--- config.mk ---
export PLATFORM = asap7
export DESIGN_NAME = row_sync_engine
export DESIGN_NICKNAME = d
export VERILOG_FILES = /design/src/rtl/memsync_pkg.sv /design/src/rtl/row_sync_engine.sv
export SDC_FILE = /design/constraint.sdc
export NUM_CORES = 1
export LEC_CHECK = 0
export BUFFER_PORTS_ARGS = -buffer_cell BUFx2_ASAP7_75t_R
export CORE_ASPECT_RATIO = 0.6
export CORE_UTILIZATION = 43
export CORNER = BC
export DETAILED_ROUTE_END_ITERATION = 6
export HOLD_SLACK_MARGIN = 12.0
export PLACE_DENSITY = 0.86
export SLEW_MARGIN = 5
export SYNTH_ARGS = -nofsm -noshare
export SYNTH_HDL_FRONTEND = slang
export SYNTH_SLANG_ARGS = --single-unit
--- constraint.sdc ---
# times in ps, capacitances in fF
create_clock -name clk -period 217 [get_ports clk]
set_clock_uncertainty 10 [all_clocks]
set_input_delay 43.4 -clock clk [delete_from_list [all_inputs] [get_ports clk]]
set_output_delay 43.4 -clock clk [all_outputs]
set_load 1 [all_outputs]
--- src/rtl/memsync_pkg.sv ---
// memsync_pkg -- shared definitions for the MEMSync row-transfer path.
//   rowsync_state_t : row_sync_engine FSM states
//   COLS            : beats per row at the default column width
//   MS_*            : MEMSync controller state encodings, kept here so that
//                     engines and benches agree on the handshake side.
package memsync_pkg;

    typedef enum logic [2:0] {
        RS_IDLE  = 3'd0,
        RS_AL_RD = 3'd1,
        RS_AL_WR = 3'd2,
        RS_WB_RD = 3'd3,
        RS_WB_WR = 3'd4,
        RS_DONE  = 3'd5,
        RS_HOLD  = 3'd6
    } rowsync_state_t;

    localparam int unsigned COLWIDTH_DEF = 5;
    localparam int unsigned COLS         = 1 << COLWIDTH_DEF;

    // MEMSync controller encodings
    localparam logic [2:0] MS_IDLE       = 3'd0;
    localparam logic [2:0] MS_ALLOCATE   = 3'd1;
    localparam logic [2:0] MS_COMPARETAG = 3'd2;
    localparam logic [2:0] MS_UPDATETAG  = 3'd3;
    localparam logic [2:0] MS_WRITEBACK  = 3'd4;
    localparam logic [2:0] MS_HITRD      = 3'd5;
    localparam logic [2:0] MS_HITWR      = 3'd6;

endpackage

--- src/rtl/row_sync_engine.sv ---
// row_sync_engine -- moves one full row between backing memory and the
// channel row cache while MEMSync sits in WriteBack or Allocate, then pulses
// sync for one cycle.
//
// Ports:
//   clk, rst            clock / synchronous active-low reset
//   wb_req, alloc_req   MEMSync state levels (WriteBack / Allocate)
//   cRowId, RowId,      cache row, allocate source row, writeback victim row
//   wbRowId
//   sync, busy          completion pulse / transfer in progress
//   c_addr,c_rd,c_wr,   row-cache port (c_rdata valid the cycle after c_rd)
//   c_wdata,c_rdata
//   m_addr,m_req,m_we,  backing-memory port (m_rdata valid the cycle after an
//   m_ready,m_wdata,    accepted read)
//   m_rdata
//   wb_cnt, al_cnt,     completed-transfer and stall counters
//   stall_cnt
//
// Build option: define ROWSYNC_CNT_EN to generate the counters; otherwise the
// counter outputs are tied to zero.
module row_sync_engine
    import memsync_pkg::*;
#(
    parameter int CHWIDTH   = 6,
    parameter int ADDRWIDTH = 17,
    parameter int COLWIDTH  = 5,
    parameter int DWIDTH    = 64
) (
    input  logic                          clk,
    input  logic                          rst,
    input  logic                          wb_req,
    input  logic                          alloc_req,
    input  logic [CHWIDTH-1:0]            cRowId,
    input  logic [ADDRWIDTH-1:0]          RowId,
    input  logic [ADDRWIDTH-1:0]          wbRowId,
    output logic                          sync,
    output logic                          busy,
    output logic [CHWIDTH+COLWIDTH-1:0]   c_addr,
    output logic                          c_rd,
    output logic                          c_wr,
    output logic [DWIDTH-1:0]             c_wdata,
    input  logic [DWIDTH-1:0]             c_rdata,
    output logic [ADDRWIDTH+COLWIDTH-1:0] m_addr,
    output logic                          m_req,
    output logic                          m_we,
    input  logic                          m_ready,
    output logic [DWIDTH-1:0]             m_wdata,
    input  logic [DWIDTH-1:0]             m_rdata,
    output logic [31:0]                   wb_cnt,
    output logic [31:0]                   al_cnt,
    output logic [31:0]                   stall_cnt
);

    rowsync_state_t         r_state;
    logic [COLWIDTH-1:0]    r_col;
    logic [CHWIDTH-1:0]     r_crow;
    logic [ADDRWIDTH-1:0]   r_row;
    logic [ADDRWIDTH-1:0]   r_wbrow;
    logic                   r_is_wb;
    logic                   r_wr_first;   // first cycle of WB_WR: c_rdata is live
    logic [DWIDTH-1:0]      r_wdata;      // c_rdata captured for stalled WB_WR cycles
    logic                   w_last_col;

    assign w_last_col = &r_col;

    always_ff @(posedge clk) begin
        if (!rst) begin
            r_state    <= RS_IDLE;
            r_col      <= '0;
            r_crow     <= '0;
            r_row      <= '0;
            r_wbrow    <= '0;
            r_is_wb    <= 1'b0;
            r_wr_first <= 1'b0;
            r_wdata    <= '0;
        end else begin
            case (r_state)
                RS_IDLE: begin
                    r_col <= '0;
                    // wb_req wins if MEMSync ever raises both
                    if (wb_req || alloc_req) begin
                        r_crow  <= cRowId;
                        r_row   <= RowId;
                        r_wbrow <= wbRowId;
                        r_is_wb <= wb_req;
                        r_state <= wb_req ? RS_WB_RD : RS_AL_RD;
                    end
                end
                RS_AL_RD: begin
                    if (m_ready) r_state <= RS_AL_WR;
                end
                RS_AL_WR: begin
                    if (w_last_col) begin
                        r_state <= RS_DONE;
                    end else begin
                        r_col   <= r_col + COLWIDTH'(1);
                        r_state <= RS_AL_RD;
                    end
                end
                RS_WB_RD: begin
                    r_wr_first <= 1'b1;
                    r_state    <= RS_WB_WR;
                end
                RS_WB_WR: begin
                    // hold the read data so m_wdata stays stable across stalls
                    if (r_wr_first) begin
                        r_wdata    <= c_rdata;
                        r_wr_first <= 1'b0;
                    end
                    if (m_ready) begin
                        if (w_last_col) begin
                            r_state <= RS_DONE;
                        end else begin
                            r_col   <= r_col + COLWIDTH'(1);
                            r_state <= RS_WB_RD;
                        end
                    end
                end
                RS_DONE: r_state <= RS_HOLD;
                // MEMSync drops its request the cycle after sync; skip it
                RS_HOLD: r_state <= RS_IDLE;
                default: r_state <= RS_IDLE;
            endcase
        end
    end

    always_comb begin
        sync    = 1'b0;
        busy    = 1'b0;
        c_addr  = '0;
        c_rd    = 1'b0;
        c_wr    = 1'b0;
        c_wdata = '0;
        m_addr  = '0;
        m_req   = 1'b0;
        m_we    = 1'b0;
        m_wdata = '0;
        case (r_state)
            RS_AL_RD: begin
                busy   = 1'b1;
                m_req  = 1'b1;
                m_addr = {r_row, r_col};
            end
            RS_AL_WR: begin
                busy    = 1'b1;
                c_wr    = 1'b1;
                c_addr  = {r_crow, r_col};
                c_wdata = m_rdata;
            end
            RS_WB_RD: begin
                busy   = 1'b1;
                c_rd   = 1'b1;
                c_addr = {r_crow, r_col};
            end
            RS_WB_WR: begin
                busy    = 1'b1;
                m_req   = 1'b1;
                m_we    = 1'b1;
                m_addr  = {r_wbrow, r_col};
                m_wdata = r_wr_first ? c_rdata : r_wdata;
            end
            RS_DONE: begin
                busy = 1'b1;
                sync = 1'b1;
            end
            default: ;
        endcase
    end

`ifdef ROWSYNC_CNT_EN
    logic [31:0] r_wb_cnt;
    logic [31:0] r_al_cnt;
    logic [31:0] r_stall_cnt;

    always_ff @(posedge clk) begin
        if (!rst) begin
            r_wb_cnt    <= '0;
            r_al_cnt    <= '0;
            r_stall_cnt <= '0;
        end else begin
            if (r_state == RS_DONE) begin
                if (r_is_wb) r_wb_cnt <= r_wb_cnt + 32'd1;
                else         r_al_cnt <= r_al_cnt + 32'd1;
            end
            if (m_req && !m_ready) r_stall_cnt <= r_stall_cnt + 32'd1;
        end
    end

    assign wb_cnt    = r_wb_cnt;
    assign al_cnt    = r_al_cnt;
    assign stall_cnt = r_stall_cnt;
`else
    assign wb_cnt    = '0;
    assign al_cnt    = '0;
    assign stall_cnt = '0;
`endif

endmodule

--- asap7_excerpts/config.mk ---
# Excerpt of asap7/config.mk
# A value set with ?= is a default, which the design's own settings replace.
export DONT_USE_CELLS          = *x1p*_ASAP7* *xp*_ASAP7*
export DONT_USE_CELLS          += SDF* ICG*
export MIN_ROUTING_LAYER       ?= M2
export MIN_CLK_ROUTING_LAYER   ?= M4
export MAX_ROUTING_LAYER       ?= M7
--- asap7_excerpts/tech.lef ---
# Excerpt of asap7/lef/asap7_tech_1x_201209.lef
LAYER M2
  TYPE ROUTING ;
  DIRECTION HORIZONTAL ;
  WIDTH 0.018 ;
  PITCH 0.045 0.036 ;
END M2
LAYER M3
  TYPE ROUTING ;
  DIRECTION VERTICAL ;
  PITCH 0.036 ;
  WIDTH 0.018 ;
END M3
LAYER M4
  TYPE ROUTING ;
  DIRECTION HORIZONTAL ;
  PITCH 0.048 ;
  WIDTH 0.024 ;
END M4
LAYER M5
  TYPE ROUTING ;
  DIRECTION VERTICAL ;
  PITCH 0.048 ;
  WIDTH 0.024 ;
END M5
LAYER M6
  TYPE ROUTING ;
  DIRECTION HORIZONTAL ;
  PITCH 0.064 ;
  WIDTH 0.032 ;
END M6
LAYER M7
  TYPE ROUTING ;
  DIRECTION VERTICAL ;
  PITCH 0.064 ;
  WIDTH 0.032 ;
  TYPE ROUTING ;
  DIRECTION VERTICAL ;
END M7
# Excerpt of asap7/lef/asap7sc7p5t_28_R_1x_220121a.lef
SITE asap7sc7p5t
  CLASS CORE ;
  SIZE 0.054 BY 0.270 ;
END asap7sc7p5t
--- asap7_excerpts/setRC.tcl ---
# Excerpt of asap7/setRC.tcl
# kohm/um and fF/um, for estimates until the routed wires are extracted.
set_layer_rc -layer M2 -resistance 4.62311E-02 -capacitance 1.84542E-01
set_layer_rc -layer M3 -resistance 3.63251E-02 -capacitance 1.53955E-01
set_layer_rc -layer M4 -resistance 2.03083E-02 -capacitance 1.89434E-01
set_layer_rc -layer M5 -resistance 1.93005E-02 -capacitance 1.71593E-01
set_layer_rc -layer M6 -resistance 1.18619E-02 -capacitance 1.76146E-01
set_layer_rc -layer M7 -resistance 1.25311E-02 -capacitance 1.47030E-01
set_wire_rc -signal -resistance 3.23151E-02 -capacitance 1.73323E-01
set_wire_rc -clock -resistance 5.13971E-02 -capacitance 1.44549E-01
--- asap7_excerpts/cells.lib ---
/* Excerpt of the cell library that the flow read, with its values unchanged. Cells: for some kinds
   of gate, the type with the most instances after synthesis of the first run. Some cells of the
   worst setup path after synthesis of the first run are included. Some of that path's arcs have
   their delay table, in full. The other tables are samples, cut to their first index points. All
   files have the units and conditions of the first. Everything else is left out. */
/* asap7/lib/NLDM/asap7sc7p5t_AO_RVT_FF_nldm_211120.lib.gz */
library (asap7sc7p5t_AO_RVT_FF_nldm_211120) {
  delay_model : table_lookup;
  capacitive_load_unit (1,ff);
  leakage_power_unit : "1pW";
  time_unit : "1ps";
  voltage_unit : "1V";
  nom_temperature : 0;
  nom_voltage : 0.77;
  operating_conditions (PVT_0P77V_0C) {
    process : 1;
    temperature : 0;
    voltage : 0.77;
  }
  cell (AO21x1_ASAP7_75t_R) {
    area : 0.08748;
    leakage_power () {
      value : 82.0151;
    }
    pin (Y) {
      direction : output;
      function : "(A1 * A2) + (B)";
    }
    pin (A1) {
      direction : input;
      capacitance : 0.620008;
    }
    pin (A2) {
      direction : input;
      capacitance : 0.634173;
    }
    pin (B) {
      direction : input;
      capacitance : 0.634463;
    }
  }
}
/* asap7/lib/NLDM/asap7sc7p5t_INVBUF_RVT_FF_nldm_220122.lib.gz */
library (asap7sc7p5t_INVBUF_RVT_FF_nldm_211120) {
  lu_table_template (delay_template_7x7_x1) {
    variable_1 : input_net_transition;
    variable_2 : total_output_net_capacitance;
  }
  cell (BUFx2_ASAP7_75t_R) {
    area : 0.0729;
    leakage_power () {
      value : 86.9786;
    }
    pin (Y) {
      direction : output;
      function : "A";
    }
    pin (A) {
      direction : input;
      capacitance : 0.577042;
    }
  }
  cell (BUFx4f_ASAP7_75t_R) {
    area : 0.11664;
    pin (Y) {
      direction : output;
      function : "A";
      timing () {
        related_pin : "A";
        timing_sense : positive_unate;
        timing_type : combinational;
        cell_rise (delay_template_7x7_x1) {
          index_1 ("5, 10, 20, 40, 80, 160, 320");
          index_2 ("2.88, 5.76, 11.52, 23.04, 46.08, 92.16, 184.32");
          values ( \
            "12.3425, 14.6753, 18.7598, 26.5801, 41.9685, 72.6494, 133.942", \
            "13.8758, 16.171, 20.2855, 28.1012, 43.4944, 74.1824, 135.469", \
            "16.5135, 18.815, 22.9114, 30.6994, 46.1162, 76.8044, 138.095", \
            "20.0382, 22.4149, 26.6022, 34.4183, 49.7349, 80.5234, 141.855", \
            "24.6329, 27.1057, 31.3138, 39.1636, 54.6129, 85.3131, 146.661", \
            "30.3348, 32.9988, 37.4095, 45.1597, 60.6023, 91.2461, 152.452", \
            "36.7901, 39.8875, 44.6606, 52.694, 67.7352, 98.6292, 159.502" \
          );
        }
      }
    }
    pin (A) {
      direction : input;
      capacitance : 1.08995;
    }
  }
  cell (INVx2_ASAP7_75t_R) {
    area : 0.05832;
    pin (Y) {
      direction : output;
      function : "!A";
      timing () {
        related_pin : "A";
        timing_sense : negative_unate;
        timing_type : combinational;
        cell_rise (delay_template_7x7_x1) {
          index_1 ("5, 10, 20, 40, 80, 160, 320");
          index_2 ("1.44, 2.88, 5.76, 11.52, 23.04, 46.08, 92.16");
          values ( \
            "4.89116, 6.83512, 10.7036, 18.2808, 33.4802, 63.7118, 124.294", \
            "6.27745, 8.52927, 12.3304, 19.9639, 35.1223, 65.3697, 125.889", \
            "8.25895, 11.2629, 15.8389, 23.4689, 38.5453, 68.7406, 129.233", \
            "10.978, 14.9511, 21.1601, 30.3434, 45.7047, 75.9444, 136.188", \
            "14.7425, 20.1642, 28.4331, 40.8575, 59.4439, 89.9515, 150.031", \
            "20.3441, 27.3995, 38.5863, 55.3843, 80.322, 117.479, 178.268", \
            "28.7247, 38.2065, 52.6754, 75.2637, 109.333, 159.068, 234.122" \
          );
        }
      }
    }
    pin (A) {
      direction : input;
      capacitance : 1.32045;
    }
  }
}
/* asap7/lib/NLDM/asap7sc7p5t_OA_RVT_FF_nldm_211120.lib.gz */
library (asap7sc7p5t_OA_RVT_FF_nldm_211120) {
  cell (OA211x2_ASAP7_75t_R) {
    area : 0.11664;
    leakage_power () {
      value : 109.87;
    }
    pin (Y) {
      direction : output;
      function : "(A1 * B * C) + (A2 * B * C)";
    }
    pin (A1) {
      direction : input;
      capacitance : 0.541166;
    }
    pin (A2) {
      direction : input;
      capacitance : 0.570419;
    }
    pin (B) {
      direction : input;
      capacitance : 0.437017;
    }
    pin (C) {
      direction : input;
      capacitance : 0.447261;
    }
  }
}
/* asap7/lib/NLDM/asap7sc7p5t_SIMPLE_RVT_FF_nldm_211120.lib.gz */
library (asap7sc7p5t_SIMPLE_RVT_FF_nldm_250407) {
  cell (AND2x2_ASAP7_75t_R) {
    area : 0.08748;
    cell_leakage_power : 91.3895;
    leakage_power () {
      value : 91.3895;
    }
    pin (Y) {
      direction : output;
      function : "(A * B)";
    }
    pin (A) {
      direction : input;
      capacitance : 0.565527;
    }
    pin (B) {
      direction : input;
      capacitance : 0.577011;
    }
  }
}
/* asap7/lib/NLDM/asap7sc7p5t_SEQ_RVT_FF_nldm_220123.lib */
library (asap7sc7p5t_SEQ_RVT_FF_nldm_220123) {
  lu_table_template (delay_template_7x7) {
    variable_1 : input_net_transition;
    variable_2 : total_output_net_capacitance;
  }
  power_lut_template (passive_power_template_7x1) {
    variable_1 : input_transition_time;
  }
  cell (DFFHQNx1_ASAP7_75t_R) {
    area : 0.2916;
    leakage_power () {
      value : 150.698;
    }
    pin (QN) {
      direction : output;
      function : "IQN";
      timing () {
        related_pin : "CLK";
        timing_sense : non_unate;
        timing_type : rising_edge;
        cell_rise (delay_template_7x7) {
          index_1 ("5, 10, 20, 40, 80, 160, 320");
          index_2 ("0.72, 1.44, 2.88, 5.76, 11.52, 23.04, 46.08");
          values ( \
            "33.7549, 37.0862, 42.5329, 51.6495, 67.6078, 98.0141, 158.312", \
            "35.3278, 38.6193, 44.0722, 53.2093, 69.1807, 99.5755, 159.863", \
            "37.8917, 41.225, 46.6707, 55.7888, 71.7458, 102.15, 162.447", \
            "41.5975, 44.9369, 50.3807, 59.4977, 75.4545, 105.863, 166.15", \
            "46.4214, 49.7606, 55.2055, 64.3239, 80.2705, 110.691, 170.977", \
            "52.6827, 56.0193, 61.4665, 70.5944, 86.5556, 116.977, 177.287", \
            "60.1412, 63.481, 68.9239, 78.0464, 94.0076, 124.42, 184.711" \
          );
        }
      }
    }
    pin (CLK) {
      direction : input;
      capacitance : 0.52201;
      internal_power () {
        when : "(!D * !QN)";
        fall_power (passive_power_template_7x1) {
          index_1 ("5, 10");
          values ( \
            "0.729938, 0.724046" \
          );
        }
      }
    }
    pin (D) {
      direction : input;
      capacitance : 0.62135;
    }
    ff (IQN,IQNN) {
      clocked_on : "CLK";
      next_state : "!D";
    }
  }
}
* Cells and area after synthesis of the first run, for the excerpt's cell types
** Cells by type
- AND2x2 :: count 199, area 17.409 um^2
- BUFx2 :: count 146, area 10.643 um^2
- AO21x1 :: count 134, area 11.722 um^2
- DFFHQNx1 :: count 113, area 32.951 um^2
- OA211x2 :: count 106, area 12.364 um^2
- BUFx4f :: count 2, area 0.233 um^2
- INVx2 :: count 1, area 0.058 um^2
- types not in the excerpt (22) :: count 212, area 17.788 um^2
- all cells :: count 913, area 103.168 um^2

* Slew, load and delay along the worst setup path after synthesis of the first run
Ideal clock, no wire load.
** Launch
- Path type :: register to output
- Clock arrival at the launching flip-flop :: 0.0 ps
** Arc by arc
- DFFHQNx1 :: timing arc CLK to QN, edges rise to rise, input slew 0.0 ps, fanout 1, output load 1.09 fF, cell delay 33.9 ps
- BUFx4f :: timing arc A to Y, edges rise to rise, input slew 15.1 ps, fanout 9, output load 10.13 fF, cell delay 20.6 ps
- INVx6 :: timing arc A to Y, edges rise to fall, input slew 18.3 ps, fanout 8, output load 5.90 fF, cell delay 8.1 ps
- OR3x2 :: timing arc B to Y, edges fall to fall, input slew 9.6 ps, fanout 3, output load 2.47 fF, cell delay 27.0 ps
- INVx2 :: timing arc A to Y, edges fall to rise, input slew 13.0 ps, fanout 7, output load 5.04 fF, cell delay 12.4 ps
- BUFx4f :: timing arc A to Y, edges rise to rise, input slew 17.5 ps, fanout 10, output load 6.50 fF, cell delay 18.7 ps
- BUFx3 :: timing arc A to Y, edges rise to rise, input slew 13.1 ps, fanout 10, output load 6.29 fF, cell delay 19.0 ps
- BUFx3 :: timing arc A to Y, edges rise to rise, input slew 15.8 ps, fanout 10, output load 5.66 fF, cell delay 19.1 ps
- AND2x2 :: timing arc A to Y, edges rise to rise, input slew 14.6 ps, fanout 1, output load 1.00 fF, cell delay 15.7 ps
** End of the path
- Arrival :: 174.5 ps
- Data required time :: 163.6 ps
- Setup slack :: -10.9 ps

==> results of run 1 <==
==> layout by cell type (no fill, tap or decap), types with 3 or more instances in the layout <==
cell type  Yosys  layout
NAND2x1       44      42
INVx3          0       4
BUFx12         0       5
NOR2x1        13      13
TIELOx1        1      96
DFFHQNx1     113     111
AND2x2       199     124
OAI22x1       17      17
AND3x1        13      12
OA211x2      106     106
OR3x2          3       3
BUFx4          0       4
BUFx3         18     114
BUFx12f        4      28
BUFx4f         2       4
INVx1         72      71
BUFx10         0      18
AO21x1       134     134
OAI21x1        4       4
AND2x4         0      75
BUFx6f         3     106
BUFx2        146     408
OA21x2         7       7
==> registers in the layout, summed over array words and instances, names as in the netlist <==
name and flops:
r_wbrow 17, r_col 5, r_crow 6, r_wr_first 1
r_row 17, r_state 3, r_wdata 64
==> worst min-delay path by stage <==
stage,from,end,slack [ps],cells past startpoint
final,wbRowId[14],r_wbrow[14],16,4
after global routing,wbRowId[14],r_wbrow[14],12,4
after CTS,cRowId[1],r_crow[1],13,4
after detailed placement,r_col[4],r_col[4],39,2
after global placement,r_col[4],r_col[4],39,2
after floorplan,r_col[4],r_col[4],32,1
==> area by class of cell <==
type                    instances  area (um^2)
repair inverters                1       0.1166
clock buffers                  28        5.788
repair buffers                661        63.32
tie cells                      96        4.199
clock inverters                 4       0.2916
fillers                       918        66.47
inverters                      75        3.470
multi-input cells             551        57.52
well taps                      88        2.566
flip-flops and latches        113        32.98
==> per-layer routing <==
layer,global-route usage [%],up-vias
M4,5.578,297
M1,-,4037
M2,27.36,5498
M7,0,-
M6,0,0
M3,26.47,1040
M5,5.783,0
==> worst min-delay path, stage by stage <==
cell and delay [ps]:
BUFx2 11, BUFx2 12, BUFx2 12, OA211x2 21
==> metrics by stage <==
stage / worst slack [ps] / total power, W / instances
final: -66.57 / 0.003244 / 1617
after CTS: -61.69 / 0.003109 / 1585
after global routing: -72.67 / 0.003311 / 1617
after floorplan: 0.3220 / 0.001579 / 1008
after detailed placement: -3.956 / 0.001746 / 1318
after global placement: -0.9943 / 0.001737 / 1318
==> where the power goes <==
part	total (W)	switching, W	internal (W)	leakage (nW)
logic	0.00117	0.000492	0.000676	117
registers	0.000963	0.0000637	0.000900	18.5
clock network	0.00111	0.000359	0.000754	5.72
total	0.00324	0.000914	0.00233	141
==> logic make-up (layout without fill, tap and decap cells) <==
group | Yosys count | count (layout) | share of synthesized area [%]
simple gates | 278 | 278 | 23.67
compound gates | 273 | 273 | 27.53
buf+inv | 248 | 769 | 16.82
flops | 113 | 113 | 31.94
other cells | 1 | 96 | 0.04240
==> timing repair <==
| item | CTS | global route |
|---|---|---|
| pin swaps | 15 | 46 |
| hold buffers | 211 | 4 |
| gates resized for setup | 250 | 158 |
| setup buffers | 18 | 21 |
| cloned | 8 | 12 |
| setup endpoints to repair | 167 | 254 |
| hold endpoints to repair | 108 | 4 |
==> metrics.csv, run 1 <==
stage,metric,value,unit
drt,DRT antenna net count,0,
die,Initial Utilization,43.58,%
synth,"top cells by area, synth","DFFHQNx1, AND2x2, OA211x2",
drt,vias per inst,6.724,
global_routing,Total GRT Usage,13.33,%
placed_design,placed standard-cell area,127.3,um^2
power,pwr dens,19050,nW/um^2
critical_path,"Arr. time, crit path",230,ps
power,Peak VDD IR,6.992,mV
critical_path,crit-path cells,"INVx6, OR3x2, BUFx10, AND2x4, NOR2x1, BUFx3",
synth,post-synth top area share,31.94,%
drt,TritonRoute pass-1 iters,5,
drt,DR top layer,M5,
synth,Synth Register Bits,113,
critical_path,Buffers & Inverters on Critical Path,3,
cells_and_area,ratio of cells with drive above 1 in the final layout,66.71,%
critical_path,Reg2Reg Depth,10,
critical_path,flop2flop setup slack,-9,ps
cells_and_area,"Design Area, Final",170.3,um^2
synth,"Distinct cells, synth",29,
critical_path,highest-delay cell along the critical path,DFFHQNx2,
placed_design,Final Wtd Congestion,0.5676,
cells_and_area,ANT cells,0,
clocking,"Reg clk slew, reported paths",12,ps
job,maxcap violations,0,
global_routing,vias in the first global route,10060,
critical_path,endpoint class of the critical path,output port,
critical_path,CP endpoint,m_addr[3],
clocking,CTS max path bufs,2,
die,chip height,14.00,um
timing,Worst-Margin Slew,64.64,ps
critical_path,worst setup path class,reg2out,
die,Ports,436,
clocking,Skew-Pair Late Insertion Delay,62,ps
clocking,CTS tree,done,
die,FP Rows,44,
die,Die W,22.00,um
synth,Syn Inst Count,913,
cells_and_area,Syn-to-layout area delta,65.02,%
run_status,status,finished with violations,
timing,Final Hold Fails,0,
timing,min setup slack post-route,-66.57,ps
clocking,CTS buffer count,17,
critical_path,worst reg2reg path endpoint,r_wdata[26],
drt,Vias,10870,
global_routing,largest net degree at the start of global routing,43,
global_routing,global-route wire length before repair,5193,um
critical_path,crit path launch type,flip-flop,
drt,WL M4,520,um
drt,average wire per standard cell,2.391,um
worst_hold_path,type of the most critical hold path,in2reg,
power,Leakage,140.8,nW
timing,Tmin final,283.6,ps
drt,DRT iter0 DRCs,279,
clocking,clk root buf,BUFx4,
cells_and_area,final cell utilization of the core,71.92,%
timing,RSZ-0062 raised after global routing,true,
drt,wire length on M3,1822,um
die,core area,236.7,um^2
timing,Slew Limit Fails,0,
placed_design,DP HPWL,2293,um
synth,Post-synth top cells,"AND2x2, BUFx2, AO21x1",
timing,Final Setup Violations,219,
clocking,htree depth,4,
clocking,CTS sink cnt,113,
synth,"Top FF cell, synth",DFFHQNx1,
critical_path,cell family with most CP delay,simple AND/OR/NAND/NOR gates,
timing,setup TNS,-9564,ps
critical_path,Worst EP required,164,ps
timing,final cycle utilization of the critical path,130.7,%
global_routing,"Remaining Overflow, GRT",0,
cells_and_area,layout net count,1689,
critical_path,critical path depth,6,
timing,WHS,15.55,ps
drt,number of remaining DRC errors,0,
synth,most frequent cell after synthesis,AND2x2,
synth,Yosys top cell by area,DFFHQNx1,
critical_path,crit-path max FO,20,
synth,Ys Warns,1,
timing,Slew headroom,79.80,%
critical_path,slowest cell delay on critical path,50,ps
die,Total Die Area,307.9,um^2
drt,WL M2,1258,um
drt,final wirelength,3867,um
placed_design,Port Buffers,339,
synth,syn avg cell area,0.1130,um^2
critical_path,Worst Setup SP,r_state[0],
synth,"FFs w/ async S/R, synth",0,%
timing,FMAX,3526,MHz
critical_path,Reg-to-Reg Start,r_state[0],
synth,post-synthesis cell area,103.2,um^2
synth,register area share after synthesis,31.94,%
run_status,failing checks,setup timing,
Power figures use the tool's default switching activity.
==> run 2, diff against run 1 <==
--- a/config.mk
+++ b/config.mk
@@ -6,12 +6,14 @@
 export NUM_CORES = 1
 export LEC_CHECK = 0
 export BUFFER_PORTS_ARGS = -buffer_cell BUFx2_ASAP7_75t_R
+export CAP_MARGIN = 25
 export CORE_ASPECT_RATIO = 0.6
 export CORE_UTILIZATION = 43
 export CORNER = BC
 export DETAILED_ROUTE_END_ITERATION = 6
 export HOLD_SLACK_MARGIN = 12.0
 export PLACE_DENSITY = 0.86
+export SKIP_LAST_GASP = 1
 export SLEW_MARGIN = 5
 export SYNTH_ARGS = -nofsm -noshare
 export SYNTH_HDL_FRONTEND = slang
==> run 2 against run 1 <==
Compared with the run above: the run still ends with setup timing unresolved; core utilization down 0.79 points; non-clock buffer count up 9; count of clock-buffer cells in the layout unchanged; final area down 1.1%; hold slack worse by 0.22 ps; maximum frequency down 0.12%; critical path type unchanged; critical endpoint is now m_wdata[23]; highest routed layer unchanged.
==> metrics.csv, run 2 (synthesis gave the netlist of run 1 again) <==
stage,metric,value,unit
power,total internal power,0.002332,W
job,maxcap violations,0,
run_status,failing checks,setup timing,
cells_and_area,most frequent cells in the layout,"BUFx2, AND2x2, AO21x1",
critical_path,crit-path cells,"INVx4, OR3x2, INVx5, BUFx6f, BUFx12f, AND2x2, BUFx2",
drt,number of remaining DRC errors,0,
cells_and_area,ANT cells,0,
timing,final cycle utilization of the critical path,130.8,%
cells_and_area,Post-Layout Cell Count,1626,
power,sw power,0.0009224,W
timing,Final Hold Fails,0,
power,Total Power,0.003255,W
clocking,Skew-Pair Late Insertion Delay,62,ps
placed_design,placed cells,1318,
cells_and_area,Biggest register,r_wdata,
critical_path,endpoint class of the critical path,output port,
power,register share of total power,29.6,%
die,Total Die Area,307.9,um^2
timing,Worst-Margin Slew,70.47,ps
power,Clk pwr share,34.3,%
die,FP Rows,44,
timing,Slew headroom,77.98,%
drt,DRT antenna net count,0,
die,Initial Utilization,43.58,%
timing,FMAX,3522,MHz
drt,average wire per standard cell,2.365,um
global_routing,vias in the first global route,10070,
global_routing,Total GRT Usage,13.33,%
power,combinational power share,36.1,%
placed_design,Final Wtd Congestion,0.5676,
clocking,CTS max path bufs,2,
power,Switching Fraction,28.34,%
clocking,"Reg clk slew, reported paths",12,ps
cells_and_area,max FFs per register,64,
power,Leakage,137.9,nW
cells_and_area,final cell utilization of the core,71.13,%
drt,final wirelength,3845,um
critical_path,crit path launch type,flip-flop,
drt,Vias,11010,
power,pwr dens,19330,nW/um^2
placed_design,DP HPWL,2293,um
critical_path,crit-path max FO,12,
timing,min setup slack post-route,-66.91,ps
cells_and_area,ratio of cells with drive above 1 in the final layout,66.97,%
critical_path,Worst EP required,164,ps
clocking,CTS tree,done,
timing,Tmin final,283.9,ps
die,Ports,436,
clocking,clk root buf,BUFx4,
critical_path,slowest cell delay on critical path,46,ps
die,core area,236.7,um^2
cells_and_area,"most common cell after layout, fill and taps aside",BUFx2,
cells_and_area,Regs by FF count,"r_wdata x64, r_row x17, r_wbrow x17",
global_routing,"Remaining Overflow, GRT",0,
timing,Final Setup Violations,223,
drt,vias per inst,6.771,
die,chip height,14.00,um
placed_design,Port Buffers,339,
critical_path,cell family with most CP delay,buffers and inverters,
global_routing,global-route wire length before repair,5185,um
worst_hold_path,type of the most critical hold path,in2reg,
power,Peak VDD IR,7.328,mV
clocking,CTS sink cnt,113,
clocking,CTS buffer count,17,
critical_path,"Arr. time, crit path",231,ps
cells_and_area,layout net count,1698,
critical_path,Buffers & Inverters on Critical Path,5,
cells_and_area,Syn-to-layout area delta,63.21,%
timing,RSZ-0062 raised after global routing,true,
die,Die W,22.00,um
clocking,htree depth,4,
critical_path,worst setup path class,reg2out,
drt,DRT iter0 DRCs,244,
timing,Slew Limit Fails,0,
drt,TritonRoute pass-1 iters,4,
placed_design,pre-CTS setup slack,-3.956,ps
critical_path,highest-delay cell along the critical path,DFFHQNx1,
global_routing,largest net degree at the start of global routing,43,
run_status,status,finished with violations,
-- run 2: layout make-up --
| class | instances | area (um^2) |
|---|---|---|
| Inverter | 75 | 3.485 |
| Clock inverter | 4 | 0.2916 |
| Tie cell | 96 | 4.199 |
| Timing Repair Buffer | 670 | 61.94 |
| Tap cell | 88 | 2.566 |
| Fill cell | 915 | 68.34 |
| Multi-Input combinational cell | 551 | 57.02 |
| Clock buffer | 28 | 5.788 |
| Timing Repair inverter | 1 | 0.1166 |
| Sequential cell | 113 | 32.98 |
-- run 2: per-stage QoR --
stage               hold slack [ps]  TNS, ps  instance area, um^2
floorplan                     31.55        0                107.6
global placement              38.63   -10.32                127.3
detailed placement            39.25   -81.37                127.3
CTS                           12.64    -9190                159.2
global route                  11.81   -11239                168.4
finish                        15.32    -9813                168.4
-- run 2: worst reg2reg max path, stage delays in order (launching register included) --
cell and delay (ps):
DFFHQNx1 46, INVx4 10, OR3x2 34, BUFx3 18, BUFx6f 13, INVx6 7
BUFx4f 13, NAND2x2 10, BUFx6f 21, BUFx6f 18, OA211x2 22
-- run 2: power by group through the flow --
stage / Clock, W / Sequential (W) / Combinational (W)
after floorplan: 0 / 0.000975 / 0.000604
after global placement: 0 / 0.000981 / 0.000755
after detailed placement: 0 / 0.000982 / 0.000763
after CTS: 0.00111 / 0.000961 / 0.00103
after global routing: 0.00115 / 0.000965 / 0.00121
final: 0.00112 / 0.000963 / 0.00118
-- run 2: path summary, 6_finish.rpt --
path | slack [ps] | end | startpoint | depth (start not counted)
worst max-delay path | -67 | m_wdata[23] | r_state[1] | 7
worst min-delay path | 15 | r_wbrow[7] | wbRowId[7] | 4
worst max register to register | -10 | r_wdata[26] | r_state[1] | 10
worst min register to register | 40 | r_col[4] | r_col[4] | 2
-- run 2: per-layer routing --
metal	GRT usage, %	wire [um]	share of wire [%]
M7	0	0	0
M6	0	0	0
M5	5.797	267	6.9
M4	5.414	513	13
M3	26.52	1812	47
M2	27.43	1251	33
-- run 2: repair_timing --
action / CTS / global route
endpoints found under the hold margin: 108 / 3
resized for setup: 200 / 138
pin swaps: 14 / 23
gates cloned: 8 / 17
endpoints found under the setup margin: 167 / 254
setup buffers: 18 / 25
hold buffers: 211 / 3
==> run 3, diff against run 2 <==
--- a/config.mk
+++ b/config.mk
@@ -5,6 +5,7 @@
 export SDC_FILE = /design/constraint.sdc
 export NUM_CORES = 1
 export LEC_CHECK = 0
+export ABC_AREA = 1
 export BUFFER_PORTS_ARGS = -buffer_cell BUFx2_ASAP7_75t_R
 export CAP_MARGIN = 25
 export CORE_ASPECT_RATIO = 0.6
==> run 3 against run 2 <==
Compared with the run above: core utilization down 7.2 points; the flow still finishes with violations (setup timing); sequential power is 13% higher; register-to-register slack improved by 10 ps; power grew 18%; non-clock buffer count down 160; synthesized cell count fell by 0.33%; final area decreased by 8.7%; maximum frequency rose by 3.3%; critical endpoint is now m_wdata[55]; worst setup slack improved by 9.2 ps; sequential share of layout area up 1.9 points; die area grew 2.6%; highest routed layer unchanged; count of clock-buffer cells in the layout down 6.
==> metrics.csv, run 3 <==
stage,metric,value,unit
critical_path,worst reg2reg path endpoint,r_row[14],
global_routing,largest net degree at the start of global routing,65,
global_routing,M2 Resource Use GR,27.48,%
synth,Syn Inst Count,910,
drt,final wirelength,3672,um
worst_hold_path,sink of the worst hold path,r_crow[3],
cells_and_area,Regs by FF count,"r_wdata x64, r_row x17, r_wbrow x17",
timing,Tmin final,274.7,ps
critical_path,Buffers & Inverters on Critical Path,2,
synth,"top cells by area, synth","DFFHQNx1, AND2x2, BUFx2",
clocking,Skew-Pair Late Insertion Delay,62,ps
cells_and_area,Multi-input gate area,59.17,um^2
global_routing,Total GRT Usage,12.90,%
global_routing,global routing M4 resource utilization,7.459,%
drt,average wire per standard cell,2.479,um
synth,Ys Warns,1,
critical_path,critical path depth,4,
power,pwr dens,25000,nW/um^2
global_routing,global-route wire length before repair,5063,um
cells_and_area,layout net count,1553,
die,Ports,436,
timing,Worst-Margin Slew,106.9,ps
cells_and_area,max FFs per register,64,
critical_path,highest-delay cell along the critical path,DFFHQNx1,
synth,"FFs w/ async S/R, synth",0,%
synth,register area share after synthesis,31.03,%
power,Peak VDD IR,9.876,mV
clocking,CTS max path bufs,2,
global_routing,M3 Resource Use GR,22.24,%
timing,Slew Limit Fails,0,
cells_and_area,Syn-to-layout area delta,44.75,%
critical_path,cell family with most CP delay,flip-flops,
drt,TritonRoute pass-1 iters,4,
critical_path,worst setup path class,reg2out,
cells_and_area,Layout fillers,1054,
clocking,CTS tree,done,
synth,post-synth top area share,31.03,%
synth,simple-gate portion of the synthesized area,32.25,%
worst_hold_path,Hold Path Depth,4,
synth,post-synthesis cell area,106.2,um^2
critical_path,"Arr. time, crit path",221,ps
cells_and_area,most frequent cells in the layout,"BUFx2, AND2x2, DFFHQNx1",
placed_design,Final Wtd Congestion,0.6203,
synth,adder-cell area share of the yosys netlist,0,%
critical_path,Worst EP required,164,ps
synth,largest family of logic cells by synthesized area,simple AND/OR/NAND/NOR gates,
die,Die W,22.29,um
critical_path,crit-path max FO,64,
synth,"Distinct cells, synth",28,
placed_design,Port Buffers,339,
worst_hold_path,type of the most critical hold path,in2reg,
clocking,"Reg clk slew, reported paths",13,ps
synth,syn avg cell area,0.1167,um^2
critical_path,slowest cell delay on critical path,43,ps
clocking,CTS sink cnt,113,
placed_design,DP HPWL,2263,um
critical_path,crit path launch type,flip-flop,
timing,RSZ-0062 raised after global routing,true,
die,Initial Utilization,44.14,%
run_status,failing checks,setup timing,
cells_and_area,final cell utilization of the core,63.89,%
job,maxcap violations,0,
global_routing,"Remaining Overflow, GRT",0,
drt,vias per inst,6.745,
clocking,htree depth,4,
drt,DRT antenna net count,0,
synth,Synth Register Bits,113,
cells_and_area,"most common cell after layout, fill and taps aside",BUFx2,
timing,Slew headroom,66.59,%
timing,min setup slack post-route,-57.71,ps
cells_and_area,ratio of cells with drive above 1 in the final layout,68.05,%
critical_path,Reg-to-Reg Start,r_state[2],
cells_and_area,ANT cells,0,
power,Leakage,121.2,nW
drt,DRT iter0 DRCs,207,
synth,most frequent cell after synthesis,AND2x2,
clocking,clk root buf,BUFx4,
global_routing,vias in the first global route,9228,
die,chip height,14.17,um
critical_path,crit-path cells,"BUFx6f, AO21x1, AND2x2, BUFx2",
clocking,CTS buffer count,17,
critical_path,Reg2Reg Depth,8,
die,Total Die Area,315.9,um^2
global_routing,Top Usage Layer GRT,M2,
synth,xor and xnor fraction of the mapped netlist area,0.3021,%
synth,Post-synth top cells,"AND2x2, BUFx2, DFFHQNx1",
synth,Yosys top cell by area,DFFHQNx1,
timing,final cycle utilization of the critical path,126.6,%
cells_and_area,Biggest register,r_wdata,
die,FP Rows,44,
drt,number of remaining DRC errors,0,
power,Total Power,0.003843,W
synth,post-synthesis compound-gate area fraction,20.42,%
cells_and_area,FF/Latch Area,32.99,um^2
critical_path,flop2flop setup slack,0.5,ps
run_status,status,finished with violations,
timing,Final Setup Violations,167,
synth,"Top FF cell, synth",DFFHQNx1,
timing,Final Hold Fails,0,
critical_path,endpoint class of the critical path,output port,
worst_hold_path,hold path startpoint,cRowId[3],
timing,FMAX,3640,MHz
die,core area,240.6,um^2
drt,Vias,9990,
[run 3: cell types whose count changed in the layout (fill, tap and decap cells not counted), moves of 8 or more]
cell,delta
BUFx3,-31
OA211x2,-66
AND2x2,+51
AO21x1,-68
BUFx2,-90
BUFx6f,-12
NOR2x2,+13
BUFx12f,-20
OA21x2,+58
NAND2x1,+10
AND2x4,+17
NOR2x1,-8
AND3x1,-10
AOI21x1,+10
[run 3: report_power, final]
group	switching, W	internal, W	total, W
sequential	0.000120	0.000972	0.00109
combinational	0.000774	0.000882	0.00166
clock	0.000420	0.000675	0.00110
[run 3: kinds of logic (layout without fill, tap and decap cells)]
logic type / Yosys count / in the layout
other: 1 / 96
buffers and inverters: 239 / 626
flip-flops: 113 / 113
AO/OA/AOI/OAI: 206 / 206
XOR/XNOR: 2 / 2
AND/OR/NAND/NOR: 349 / 350
[run 3: what timing repair did]
| item | CTS | global route |
|---|---|---|
| gates resized for setup | 127 | 94 |
| cloned | 12 | 3 |
| endpoints found under the hold margin | 50 | 5 |
| hold buffers | 89 | 5 |
| endpoints found under the setup margin | 172 | 181 |
| setup buffers | 12 | 21 |
| pin swaps | 29 | 22 |
[run 3: layout make-up]
| cell class | instances | area share, % |
|---|---|---|
| Sequential cell | 113 | 21.47 |
| Clock inverter | 10 | 0.7873 |
| Timing Repair Buffer | 510 | 29.09 |
| Tie cell | 96 | 2.732 |
| Timing Repair inverter | 2 | 0.09486 |
| Clock buffer | 22 | 3.197 |
| Multi-Input combinational cell | 558 | 38.49 |
| Tap cell | 88 | 1.670 |
| Inverter | 82 | 2.466 |
[run 3: worst register-to-register path, delay by kind of cell, from the launching register on]
family	cells	stage delay, ps
buffers and inverters	4	70
AO/OA/AOI/OAI	1	22
flip-flops	1	48
AND/OR/NAND/NOR	3	57
[run 3: per-stage QoR]
stage          cells  hold WS (ps)  setup WS (ps)  instance area, um^2  setup TNS, ps
3_3_place_gp    1309         30.49         -3.375                128.2         -8.555
6_report        1481         14.44         -57.71                153.7          -8353
3_5_place_dp    1309         31.00         -7.609                128.2         -31.86
2_1_floorplan   1005         28.92          3.879                110.3              0
5_1_grt         1481         12.10         -66.67                153.7          -9754
4_1_cts         1454         12.10         -52.02                147.9          -8047
[run 3: how the worst max path moves through the flow]
stage / slack, ps / from / end
2_1_floorplan: 4 / r_state[1] / c_wdata[10]
3_3_place_gp: -3 / r_state[1] / r_col[4]
3_5_place_dp: -8 / r_state[1] / r_col[4]
4_1_cts: -52 / r_state[0] / m_addr[2]
5_1_grt: -67 / r_wr_first / m_wdata[55]
6_report: -58 / r_wr_first / m_wdata[55]
[run 3: layer usage]
metal | wire [um] | up-vias
M3 | 1575 | 1011
M6 | 0 | 0
M4 | 552 | 347
M7 | 0 | -
M1 | - | 3616
M5 | 303 | 0
M2 | 1241 | 5016
